===== src/rtl/gray_pkg.sv =====
// Shared Gray-code helpers and defaults for the binary_to_gray encoder.
// Functions work on a wide word; callers zero-extend and truncate to their width.
package gray_pkg;

  localparam int GRAY_DEFAULT_WIDTH = 4;
  localparam int GRAY_MAX_WIDTH     = 64;

  typedef logic [GRAY_MAX_WIDTH-1:0] gray_word_t;

  function automatic gray_word_t bin2gray(gray_word_t bin);
    return bin ^ (bin >> 1);
  endfunction

  // Prefix XOR from the MSB down; zero-extended upper bits decode to zero.
  function automatic gray_word_t gray2bin(gray_word_t gray);
    gray_word_t bin;
    bin[GRAY_MAX_WIDTH-1] = gray[GRAY_MAX_WIDTH-1];
    for (int i = GRAY_MAX_WIDTH-2; i >= 0; i--)
      bin[i] = bin[i+1] ^ gray[i];
    return bin;
  endfunction

  function automatic logic popcount_is_one(gray_word_t x);
    return (x != '0) && ((x & (x - gray_word_t'(1))) == '0);
  endfunction

endpackage


===== src/rtl/gray_to_binary.sv =====
// Combinational Gray-to-binary decoder, used by the optional round-trip self-check.
module gray_to_binary
  import gray_pkg::*;
#(
  parameter int WIDTH = GRAY_DEFAULT_WIDTH
) (
  input  logic [WIDTH-1:0] gray_i,
  output logic [WIDTH-1:0] bin_o
);

  gray_word_t dec;

  always_comb begin
    dec   = gray2bin(gray_word_t'(gray_i));
    bin_o = dec[WIDTH-1:0];
  end

endmodule


===== src/rtl/binary_to_gray.sv =====
// Registered binary-to-Gray encoder with a unit-step flag on consecutive codes.
// Define BIN2GRAY_ROUNDTRIP_CHECK_EN to add a decoder-based roundtrip_err self-check.
module binary_to_gray
  import gray_pkg::*;
#(
  parameter int WIDTH = GRAY_DEFAULT_WIDTH
) (
  input  logic             clk,
  input  logic             rst_n,
  input  logic             en,
  input  logic [WIDTH-1:0] binary_in,
  output logic [WIDTH-1:0] gray_out,
  output logic             valid_out,
  output logic             unit_step
`ifdef BIN2GRAY_ROUNDTRIP_CHECK_EN
  ,
  output logic             roundtrip_err
`endif
);

  logic [WIDTH-1:0] gray_q, gray_d;
  logic             valid_q;
  logic             step_q, step_d;
  gray_word_t       enc;

  // gray_q doubles as the previous code that the next capture is compared against.
  always_comb begin
    enc    = bin2gray(gray_word_t'(binary_in));
    gray_d = enc[WIDTH-1:0];
    step_d = valid_q && popcount_is_one(gray_word_t'(gray_d ^ gray_q));
  end

  always_ff @(posedge clk or negedge rst_n) begin
    if (!rst_n) begin
      gray_q  <= '0;
      valid_q <= 1'b0;
      step_q  <= 1'b0;
    end else if (en) begin
      gray_q  <= gray_d;
      valid_q <= 1'b1;
      step_q  <= step_d;
    end
  end

  assign gray_out  = gray_q;
  assign valid_out = valid_q;
  assign unit_step = step_q;

`ifdef BIN2GRAY_ROUNDTRIP_CHECK_EN
  logic [WIDTH-1:0] bin_q;
  logic [WIDTH-1:0] dec_bin;

  always_ff @(posedge clk or negedge rst_n) begin
    if (!rst_n)  bin_q <= '0;
    else if (en) bin_q <= binary_in;
  end

  gray_to_binary #(.WIDTH(WIDTH)) u_dec (
    .gray_i (gray_q),
    .bin_o  (dec_bin)
  );

  assign roundtrip_err = valid_q && (dec_bin != bin_q);
`endif

endmodule


===== config.mk =====
export PLATFORM = ihp-sg13g2
export DESIGN_NAME = binary_to_gray
export DESIGN_NICKNAME = d
export VERILOG_FILES = /design/src/rtl/gray_pkg.sv /design/src/rtl/gray_to_binary.sv /design/src/rtl/binary_to_gray.sv
export SDC_FILE = /design/constraint.sdc
export NUM_CORES = 1
export LEC_CHECK = 0
export BUFFER_PORTS_ARGS = -buffer_cell sg13g2_buf_2
export CAP_MARGIN = 10
export CORE_AREA = 20 20 83 86
export CTS_CLUSTER_DIAMETER = 100
export DETAILED_ROUTE_END_ITERATION = 7
export DIE_AREA = 0 0 103 106
export HOLD_SLACK_MARGIN = 0.15
export MAX_ROUTING_LAYER = Metal4
export PLACE_DENSITY = 0.39
export SETUP_SLACK_MARGIN = 0.4
export SLEW_MARGIN = 10
export SYNTH_ARGS = -nofsm -noshare
export SYNTH_HDL_FRONTEND = slang
export SYNTH_HIERARCHICAL = 1
export SYNTH_SLANG_ARGS = --single-unit

===== constraint.sdc =====
create_clock -name clk -period 0.8 [get_ports clk]
set_input_delay 0.08 -clock clk [delete_from_list [all_inputs] [get_ports clk]]
set_output_delay 0.08 -clock clk [all_outputs]
set_load 0.005 [all_outputs]

=== Word level (Yosys, flattened, before mapping) ===
Index checks and enable logic that the tools add are counted.
W data, S select, Z words.

* $add $sub $neg: 1
* Bitwise logic cells: 3
* Reductions and logical operators: 4

{| class="wikitable"
|+ Operators with widths
! cell !! count
|-
| $and A4 B64 Y64 || 1
|-
| $logic_not A64 Y1 || 1
|-
| $reduce_bool A64 Y1 || 1
|-
| $sub A4 B1 Y5 const B || 1
|-
| $xor A4 B3 Y4 || 1
|-
| $xor A4 B4 Y4 || 1
|-
| $logic_and A1 B1 Y1 || 2
|}

* Output and inout bits: 6
* Input bits: 7
* Flip-flop bits (word level): 6
* Logic and storage cells: 11

=== Logic depth before layout (Yosys ltp) ===
Gate-level depths: netlist (run 1).

* Depth after elaboration: 7
* Gate-level depth with buffers: 5
* Gate-level depth less buffers: 5

=== Worst setup path after synthesis (run 1) ===
Ideal clock, no wire load.

* Kind: reg2reg
* Start: register gray_q[0] (netlist: gray_out[0])
* End: register step_q (netlist: unit_step)
* Arrival time: 0.691 ns
* Setup time: 0.128 ns
* Required time: 0.672 ns
* Stages on the path, launching flop included: 6
* Period minus slack after synthesis: 0.819 ns
* Path slack: -0.019 ns
* Buffers on the path: 0
* Cell sequence: dfrbpq_1 -> xnor2_1 -> nor2b_2 -> a22oi_1 -> xnor2_1 -> o21ai_1

* Word-level cells in the longest chain between the ends: 6
* Elaborated cells between the ends (all ways): 7
* Those cells by class: add/sub: 1; bitwise: 2; reduce/logical: 4

{| class="wikitable"
|+ RTL lines
! item !! RTL line !! source
|-
| start, declared || binary_to_gray.sv:21 || <nowiki>logic [WIDTH-1:0] gray_q, gray_d;</nowiki>
|-
| start signal, assigned || binary_to_gray.sv:39 || <nowiki>gray_q <= gray_d;</nowiki>
|-
| $xor A4 B4 Y4 * || binary_to_gray.sv:30 || <nowiki>step_d = valid_q && popcount_is_one(gray_word_t'(gray_d ^ gray_q));</nowiki>
|-
| $sub A4 B1 Y5 || gray_pkg.sv:24 || <nowiki>return (x != '0) && ((x & (x - gray_word_t'(1))) == '0);</nowiki>
|-
| $and A4 B64 Y64 || gray_pkg.sv:24 ||
|-
| $logic_not A64 Y1 || gray_pkg.sv:24 ||
|-
| $logic_and A1 B1 Y1 * || gray_pkg.sv:24 ||
|-
| $logic_and A1 B1 Y1 * || binary_to_gray.sv:30 ||
|-
| end signal, assigned || binary_to_gray.sv:41 || <nowiki>step_q <= step_d;</nowiki>
|-
| end, declared || binary_to_gray.sv:23 || <nowiki>logic step_q, step_d;</nowiki>
|}

Every way passes the cells marked *; elsewhere a longest branch is shown, timed or not.
A chain may end at the register's enable or synchronous reset.

=== Worst setup path in the final report (run 1) ===
Ends and elaborated chain as after synthesis.

==> results of run 1 <==
==> metrics by stage <==
stage	util [%]	cells
2_1_floorplan	-	38
3_3_place_gp	20.7	56
3_5_place_dp	20.7	56
4_1_cts	22.2	60
5_1_grt	24.5	65
6_report	24.5	65
==> cells in the final DEF, fill, tap and decap left out, types with 2 or more instances in the layout <==
cell,count
buf_8,3
a21oi_1,4
nor2_2,3
nor3_1,2
inv_1,2
a22oi_1,2
nor2_1,2
xnor2_1,5
buf_2,18
buf_1,7
dfrbpq_2,5
xor2_1,2
==> how the worst max path moves through the flow <==
stage	end	startpoint	slack [ps]	cells after the start
4_1_cts	unit_step$_DFFE_PN0P_	gray_out[0]$_DFFE_PN0P_	-40	5
3_3_place_gp	unit_step$_DFFE_PN0P_	gray_out[1]$_DFFE_PN0P_	-40	5
6_report	unit_step$_DFFE_PN0P_	gray_out[0]$_DFFE_PN0P_	-40	5
2_1_floorplan	unit_step$_DFFE_PN0P_	gray_out[0]$_DFFE_PN0P_	-2	5
3_5_place_dp	unit_step$_DFFE_PN0P_	gray_out[0]$_DFFE_PN0P_	-40	5
5_1_grt	unit_step$_DFFE_PN0P_	gray_out[0]$_DFFE_PN0P_	-110	5
==> worst reg2reg max path, stage delays in order, from the launching register on <==
cell and delay [ps]:
dfrbpq_2 190, xnor2_1 110, nor2b_2 150, a22oi_1 90, xnor2_1 100, o21ai_1 80
==> state kept, by name (all words and copies together), names as in the netlist <==
register / cells
gray_out: 4
unit_step: 1
valid_out: 1
==> per-layer routing <==
metal / vias up / global-route usage (%) / routed length [um]
Metal1: 187 / - / -
Metal2: 135 / 4.74 / 736
Metal3: 4 / 3.16 / 585
Metal4: 0 / 0 / 6
Metal5: - / - / 0
==> timing repair <==
item / 4_1_cts / 5_1_grt
resized for setup: 3 / 11
setup endpoints to repair: 12 / 12
gates cloned: 0 / 0
endpoints found under the hold margin: 1 / 1
pin swaps: 3 / 3
setup buffers: 1 / 5
==> area by class of cell <==
type | count | area [um^2] | share of cell area [%]
Inverter | 2 | 10.9 | 1.18
Sequential cell | 6 | 303 | 32.7
Clock buffer | 3 | 27.2 | 2.94
Timing Repair Buffer | 25 | 258 | 27.8
Multi-Input combinational cell | 29 | 327 | 35.3
==> power by group through the flow <==
stage,clock (uW),sequential [uW],combinational [uW]
final,144,455,211
after global routing,161,459,231
after CTS,150,456,171
after detailed placement,0,461,156
after global placement,0,461,157
after floorplan,0,461,83.5
==> logic make-up (layout without fill, tap and decap cells) <==
logic type,Yosys count,after routing,synth area share (%)
simple gates,13,13,18.4
compound gates,8,8,12.2
xor+xnor,7,7,16.3
flops,6,6,47.2
buf+inv,3,30,2.92
mux,1,1,2.92
==> flow_summary.json, run 1 <==
{
  "slowest_delay_ps": 190,
  "fp-row-count": 16,
  "cp_max_fo": 3,
  "finalClockSkew_ps": 3.36,
  "p_switching_uw": 171,
  "cts.sinks": 6,
  "rr_endpoint": "unit_step$_DFFE_PN0P_",
  "fp.dieH_um": 106,
  "grt_max_degree": 7,
  "numCtsBuffers": 3,
  "crit_type": "reg2reg",
  "grt_setup_unrepaired": "true",
  "reg2regPathDepth": 5,
  "holdPathEnd": "gray_out[2]$_DFFE_PN0P_",
  "vias": 326,
  "status": "finished, violations left",
  "cp.arrival_ps": 860,
  "final_hold_viol_count": 0,
  "power.internal_uw": 640,
  "initial_utilization_pct": 16.5,
  "fin_crit_sh_pct": 105,
  "path_buf_inv": 0,
  "drtAntennaViolNets": 0,
  "routed_wl_um": 1330,
  "wl_per_cell_um": 20.4,
  "slew_headroom_pct": 94.1,
  "synth.top_cell.area_share_pct": 47.2,
  "drtIter0Drc": 9,
  "cp_cell_sequence": "xnor2_1 > nor2b_2 > a22oi_1 > xnor2_1 > o21ai_1",
  "design_area_um2": 925,
  "min_path_cells": 2,
  "power_uw": 811,
  "worstPathRequired_ps": 820,
  "seq_power_share_pct": 56.2,
  "rrSetupSlack_ps": -40,
  "failed_checks": "negative setup slack",
  "crit_family": "XOR/XNOR gates",
  "path_common_cell": "xnor2_1",
  "place_hpwl_um": 1060,
  "final_nets": 74,
  "dieWidth_um": 103,
  "min-delay-start": "en",
  "root_buffer": "buf_2",
  "place_ws_ps": -36.9,
  "pwr-share-comb_pct": 26.1,
  "timing.rr.start": "gray_out[0]$_DFFE_PN0P_",
  "cts_buffer_depth": 2,
  "yosysWarnings": 3,
  "via_per_inst": 5.02,
  "port-buffer-count": 12,
  "cts_tree": "done",
  "sw_frac_of_total_pct": 21.0,
  "drv_slew": 0,
  "netlist_area_um2": 622,
  "synthMostInstantiatedCell": "dfrbpq_1",
  "start_kind": "register",
  "path_clk_slew_ps": 40,
  "avgSynthCellArea_um2": 16.4,
  "synth_flop_cell": "dfrbpq_1",
  "drive_gt1_share_pct": 47.7,
  "p_clk_share_pct": 17.8,
  "grt-ovfl-total": 0,
  "drc": 0,
  "fmax_ghz": 1.19,
  "yosys-top-cells-area": "dfrbpq_1 47%, xnor2_1 12%, a21oi_1 7.3%",
  "netlist_top_cells_count": "6 x dfrbpq_1, 5 x a21oi_1, 5 x nor2_1, 5 x xnor2_1",
  "antenna_cells": 0,
  "finalHoldWorstSlack_ps": 121,
  "leakage_uw": 0.182,
  "clkLatencyLatePin_ps": 150,
  "syn2layout_area_growth_pct": 48.7,
  "synthesis.instances": 38,
  "critPathCaptureType": "register",
  "die-area_um2": 10900,
  "finalSetupViolCount": 1,
  "setup_tns_ps": -42.9,
  "yosysTopAreaCell": "dfrbpq_1",
  "ir_drop_v": 0.00525,
  "cap_violations": 0,
  "drv_fanout": 0,
  "syn_nets": 45,
  "grt_first_pass_wirelength_um": 2100,
  "io_pins": 13,
  "postPlaceCellArea_um2": 782,
  "gp_congestion": 0.650,
  "fillCellCount": 271,
  "powerDensity_nw_per_um2": 876,
  "grt.total_usage_pct": 2.69,
  "critPathSlowestCell": "dfrbpq_2",
  "firstDrtPassIters": 3,
  "tightestPinTransition_ps": 147,
  "seq_area_frac_synth_pct": 47.2,
  "layout_setup_ws_ps": -42.9,
  "htreeDepth": 1,
  "fin_crit_ps": 843,
  "synth_cell_types": 17,
  "core-area_um2": 3770,
  "nWellTaps": 0,
  "min_path_type": "in2reg",
  "first_global_vias": 344,
  "antenna_found_initial": 0,
  "synth-seq-cells": 6
}
Note: power is estimated with default switching activity, not from simulation.
==> inputs of run 2 (changes only) <==
--- a/config.mk
+++ b/config.mk
@@ -5,6 +5,7 @@
 export SDC_FILE = /design/constraint.sdc
 export NUM_CORES = 1
 export LEC_CHECK = 0
+export ABC_AREA = 1
 export BUFFER_PORTS_ARGS = -buffer_cell sg13g2_buf_2
 export CAP_MARGIN = 10
 export CORE_AREA = 20 20 83 86
@@ -13,7 +14,7 @@
 export DIE_AREA = 0 0 103 106
 export HOLD_SLACK_MARGIN = 0.15
 export MAX_ROUTING_LAYER = Metal4
-export PLACE_DENSITY = 0.39
+export PLACE_DENSITY = 0.43
 export SETUP_SLACK_MARGIN = 0.4
 export SLEW_MARGIN = 10
 export SYNTH_ARGS = -nofsm -noshare
==> flow_summary.json, run 2 <==
{
  "via_per_inst": 4.71,
  "crit_family": "simple AND/OR/NAND/NOR gates",
  "seq_area_frac_synth_pct": 39.0,
  "status": "completed",
  "synth_flop_cell": "dfrbpq_1",
  "slew_headroom_pct": 94.3,
  "slowest_delay_ps": 200,
  "antenna_cells": 0,
  "fin_crit_sh_pct": 89.5,
  "syn_nets": 70,
  "root_buffer": "buf_2",
  "synthMostInstantiatedCell": "nand2_1",
  "crit_type": "reg2reg",
  "cts_tree": "done",
  "fin_crit_ps": 716,
  "crit_cells": 7,
  "layout_commonest_cell": "nand2_1",
  "final_nets": 101,
  "mostFrequentLayoutCells": "20 x nand2_1, 16 x buf_2, 12 x buf_1",
  "core-area_um2": 3770,
  "netlist_top_cells_count": "24 x nand2_1, 9 x inv_1, 6 x dfrbpq_1",
  "leakage_uw": 0.168,
  "fmax_ghz": 1.40,
  "path_clk_slew_ps": 50,
  "fillCellCount": 280,
  "drc": 0,
  "cp.arrival_ps": 750,
  "initial_utilization_pct": 20.0,
  "wl_metal3_um": 615,
  "path_buf_inv": 1,
  "grt_setup_unrepaired": "true",
  "first_global_vias": 436,
  "cp_cell_sequence": "inv_1 > nand3_1 > nand2_1 > nand2b_1 > nor2b_1 > nand2_1 > nand2_1",
  "dieWidth_um": 103,
  "htreeDepth": 1,
  "min_path_cells": 2,
  "syn2layout_area_growth_pct": 48.7,
  "worstPathRequired_ps": 840,
  "fp-row-count": 16,
  "synth.top_cell.area_share_pct": 39.0,
  "port-buffer-count": 12,
  "vias": 438,
  "power_uw": 890,
  "place_ws_ps": -10.7,
  "numCtsBuffers": 3,
  "antenna_found_initial": 0,
  "finalSetupViolCount": 0,
  "tightestPinTransition_ps": 142,
  "finalClockSkew_ps": 6.80,
  "gp_congestion": 0.589,
  "drv_slew": 0,
  "drtIter0Drc": 14,
  "routed_wl_um": 1740,
  "avgSynthCellArea_um2": 12.0,
  "die-area_um2": 10900,
  "wl_per_cell_um": 18.7,
  "clkLatencyLatePin_ps": 150,
  "powerDensity_nw_per_um2": 795,
  "synthesis.instances": 63,
  "netlist_area_um2": 753,
  "fp.dieH_um": 106,
  "min_path_type": "in2reg",
  "drv_fanout": 0,
  "yosysWarnings": 3,
  "drive_gt1_share_pct": 44.1,
  "metal2_length_um": 1120,
  "grt.total_usage_pct": 3.51,
  "dr_wl_metal4_um": 10,
  "grt_first_pass_wirelength_um": 2790,
  "place_hpwl_um": 1320,
  "final_hold_viol_count": 0,
  "cap_violations": 0,
  "yosys-top-cells-area": "dfrbpq_1 39%, nand2_1 23%, xnor2_1 9.6%",
  "layout_setup_ws_ps": 83.8,
  "cts.sinks": 6,
  "grt-ovfl-total": 0,
  "reg2regPathDepth": 7,
  "largest_reg_flops": 4,
  "ir_drop_v": 0.00507,
  "io_pins": 13,
  "drtAntennaViolNets": 0,
  "critPathSlowestCell": "dfrbpq_2",
  "cp_max_fo": 4,
  "firstDrtPassIters": 4,
  "synth-seq-cells": 6,
  "start_kind": "register",
  "critPathCaptureType": "register",
  "grt_max_degree": 7,
  "cts_buffer_depth": 2,
  "path_common_cell": "nand2_1",
  "yosysTopAreaCell": "dfrbpq_1",
  "nWellTaps": 0,
  "synth_cell_types": 10
}
==> run 2: cell count changes after synthesis, sizes merged <==
| cell | delta |
|---|---|
| a21oi | -1 |
| a22oi | -2 |
| xor2 | -2 |
| nand2 | +24 |
| mux2 | -1 |
| o21ai | -1 |
| nor3 | -2 |
| nand4 | -1 |
| nand2b | +1 |
| nand3 | +5 |
| and2 | -1 |
| or2 | -1 |
| inv | +7 |
==> run 2: cells by family (layout without fill, tap and decap cells) <==
group | count (synthesis) | after routing | share of synthesized area, %
AOI/OAI and AO/OA | 4 | 4 | 4.82
xor gates and xnor gates | 5 | 5 | 9.64
buffers and inverters | 10 | 40 | 7.71
DFF | 6 | 6 | 39.0
and+or+nand+nor | 38 | 38 | 38.8
==> run 2: final cells by class <==
class                      count  area [um^2]  area share, %
multi-input combinational     47          459           41.0
clock buffer                   4         34.5           3.08
sequential                     6          305           27.2
timing repair buffer          27          269           24.0
inverter                       9         52.6           4.70
==> run 2: repair_timing <==
item | in CTS | in global routing
cloned | 0 | 0
resized for setup | 14 | 10
setup endpoints to repair | 11 | 11
endpoints found under the hold margin | 3 | 1
pin swaps | 6 | 6
setup buffers | 6 | 5
==> run 2: per-layer routing <==
layer / vias up / part of all wire [%] / global-route usage [%]
Metal5: - / 0 / -
Metal4: 0 / 0.57 / 0
Metal3: 6 / 35 / 3.26
Metal2: 178 / 64 / 7.36
Metal1: 254 / - / -
==> run 2: final timing paths <==
kind | slack, ps | from | to
min in group asynchronous | 160 | rst_n | valid_out$_DFFE_PN0P_
max in group asynchronous | 610 | rst_n | gray_out[1]$_DFFE_PN0P_
worst max-delay path | 80 | gray_out[2]$_DFFE_PN0P_ | unit_step$_DFFE_PN0P_
worst min register to register | 300 | valid_out$_DFFE_PN0P_ | valid_out$_DFFE_PN0P_
worst min-delay path | 120 | en | gray_out[0]$_DFFE_PN0P_
worst max register to register | 80 | gray_out[2]$_DFFE_PN0P_ | unit_step$_DFFE_PN0P_
==> run 2: through the flow <==
| stage | utilization, % | TNS [ps] | instances | area, um^2 | hold slack, ps |
|---|---|---|---|---|---|
| after global placement | 23.6 | -1.32 | 78 | 891 | 266 |
| after CTS | 27.1 | 0 | 88 | 1020 | 104 |
| after floorplan | - | 0 | 63 | 762 | 177 |
| final | 29.7 | 0 | 93 | 1120 | 117 |
| after global routing | 29.7 | -10.1 | 93 | 1120 | 111 |
| after detailed placement | 23.6 | -10.7 | 78 | 891 | 269 |
==> run 2: power by group <==
group          total [uW]  switching (uW)  internal, uW
registers             459            18.4           441
logic                 267             121           146
clock network         163            75.3          87.7
total                 890             215           675
==> inputs of run 3 (changes only) <==
==> constraint.sdc (replaced) <==
create_clock -name clk -period 0.8 [get_ports clk]
set_input_delay 0.12 -clock clk [delete_from_list [all_inputs] [get_ports clk]]
set_output_delay 0.12 -clock clk [all_outputs]
set_load 0.005 [all_outputs]
==> flow_summary.json, run 3 (synthesized netlist as in run 2, its figures left out) <==
{
  "io_pins": 13,
  "fin_crit_sh_pct": 89.7,
  "layout_setup_ws_ps": 82.2,
  "slew_headroom_pct": 94.2,
  "dr_wl_metal4_um": 0,
  "cts_buffer_depth": 2,
  "metal2_length_um": 1110,
  "critPathSlowestCell": "dfrbpq_2",
  "antenna_cells": 0,
  "finalClockSkew_ps": 6.03,
  "path_clk_slew_ps": 40,
  "p_clk_share_pct": 17.5,
  "holdBufCountCts": 0,
  "cp_cell_sequence": "inv_1 > nand3_1 > nand2_2 > nand2_2 > nand2_1 > nor2b_1 > nand2_2 > nand2_2",
  "gp_congestion": 0.585,
  "power_uw": 896,
  "leakage_uw": 0.167,
  "core-area_um2": 3770,
  "wl_per_cell_um": 16.9,
  "tightestPinTransition_ps": 145,
  "dieWidth_um": 103,
  "min_path_type": "in2reg",
  "worstPathRequired_ps": 840,
  "fin_crit_ps": 718,
  "place_hpwl_um": 1240,
  "min-delay-start": "en",
  "postPlaceCellArea_um2": 898,
  "syn2layout_area_growth_pct": 64.6,
  "clkLatencyLatePin_ps": 150,
  "path_common_cell": "nand2_2",
  "mostFrequentLayoutCells": "16 x nand2_1, 15 x buf_2, 14 x buf_1",
  "drive_gt1_share_pct": 38.1,
  "setup_tns_ps": 0,
  "drv_fanout": 0,
  "ir_drop_v": 0.00466,
  "via_per_inst": 4.69,
  "finalHoldWorstSlack_ps": 165,
  "fmax_ghz": 1.39,
  "crit_type": "reg2reg",
  "final_nets": 105,
  "final_hold_viol_count": 0,
  "seq_power_share_pct": 50.6,
  "grt_setup_unrepaired": "true",
  "grt-ovfl-total": 0,
  "grt_first_pass_wirelength_um": 2890,
  "layout_commonest_cell": "nand2_1",
  "critPathCaptureType": "register",
  "grt_max_degree": 7,
  "antenna_found_initial": 0,
  "nWellTaps": 0,
  "drv_slew": 0,
  "pwr-share-comb_pct": 31.9,
  "finalSetupViolCount": 0,
  "vias": 455,
  "cp_max_fo": 4,
  "design_area_um2": 1240,
  "htreeDepth": 1,
  "timing.rr.start": "gray_out[1]$_DFFE_PN0P_",
  "root_buffer": "buf_2",
  "first_global_vias": 479,
  "place_ws_ps": -58.5,
  "slowest_delay_ps": 200,
  "cts.sinks": 6,
  "port-buffer-count": 12,
  "powerDensity_nw_per_um2": 723,
  "cts_tree": "done",
  "p_switching_uw": 205,
  "largest_reg_flops": 4,
  "cp.arrival_ps": 750,
  "fp-row-count": 16,
  "cap_violations": 0,
  "die-area_um2": 10900,
  "initial_utilization_pct": 20.0,
  "sw_frac_of_total_pct": 22.9,
  "drtAntennaViolNets": 0,
  "firstDrtPassIters": 3,
  "wl_metal3_um": 533,
  "numCtsBuffers": 3,
  "fp.dieH_um": 106,
  "status": "completed",
  "drc": 0,
  "routed_wl_um": 1640,
  "grt.total_usage_pct": 3.45,
  "start_kind": "register",
  "crit_path_start": "gray_out[1]$_DFFE_PN0P_",
  "drtIter0Drc": 29,
  "power.internal_uw": 691
}
==> run 3: cell count changes in the layout (fill, tap and decap cells not counted), sizes merged <==
cell  previous run  this run
buf             31        35
==> run 3: through the flow <==
| step | std cells | utilization (%) |
|---|---|---|
| 3_5_place_dp | 79 | 23.8 |
| 2_1_floorplan | 63 | - |
| 4_1_cts | 91 | 27.8 |
| 5_1_grt | 97 | 32.8 |
| 3_3_place_gp | 79 | 23.8 |
| 6_report | 97 | 32.8 |
==> run 3: area by class of cell <==
| class | instances | area (um^2) |
|---|---|---|
| Multi-Input combinational cell | 47 | 443 |
| Timing Repair Buffer | 31 | 410 |
| Inverter | 9 | 50.8 |
| Sequential cell | 6 | 301 |
| Fill cell | 258 | 2530 |
| Clock buffer | 4 | 34.5 |
==> run 3: worst paths after layout <==
kind | endpoint | slack, ps | depth (start not counted)
worst max register to register | unit_step$_DFFE_PN0P_ | 80 | 8
worst min register to register | valid_out$_DFFE_PN0P_ | 310 | 1
worst min-delay path | gray_out[0]$_DFFE_PN0P_ | 160 | 2
max in group asynchronous | gray_out[0]$_DFFE_PN0P_ | 580 | 1
worst max-delay path | unit_step$_DFFE_PN0P_ | 80 | 8
min in group asynchronous | gray_out[3]$_DFFE_PN0P_ | 190 | 1
==> run 3: critical path, delay by kind of cell (launching register included) <==
| family | cells | cell delay (ps) |
|---|---|---|
| AND/OR/NAND/NOR | 7 | 360 |
| flip-flops | 1 | 200 |
| buffers and inverters | 1 | 40 |
==> run 3: repair_timing <==
action / in CTS / in global routing
endpoints found under the setup margin: 11 / 12
gates resized for setup: 7 / 21
pin swaps: 8 / 5
setup buffers: 8 / 6
==> run 3: per-layer routing <==
layer	up-vias	global-route usage [%]	share of wire (%)
Metal1	262	-	-
Metal4	0	0	0
Metal3	0	2.67	33
Metal5	-	-	0
Metal2	193	8.00	67
==> run 3: power groups by stage <==
stage          registers, uW  clock network [uW]  logic, uW
6_report                 454                 157        285
5_1_grt                  456                 173        321
4_1_cts                  454                 159        212
3_5_place_dp             462                   0        170
3_3_place_gp             462                   0        172
2_1_floorplan            459                   0        102
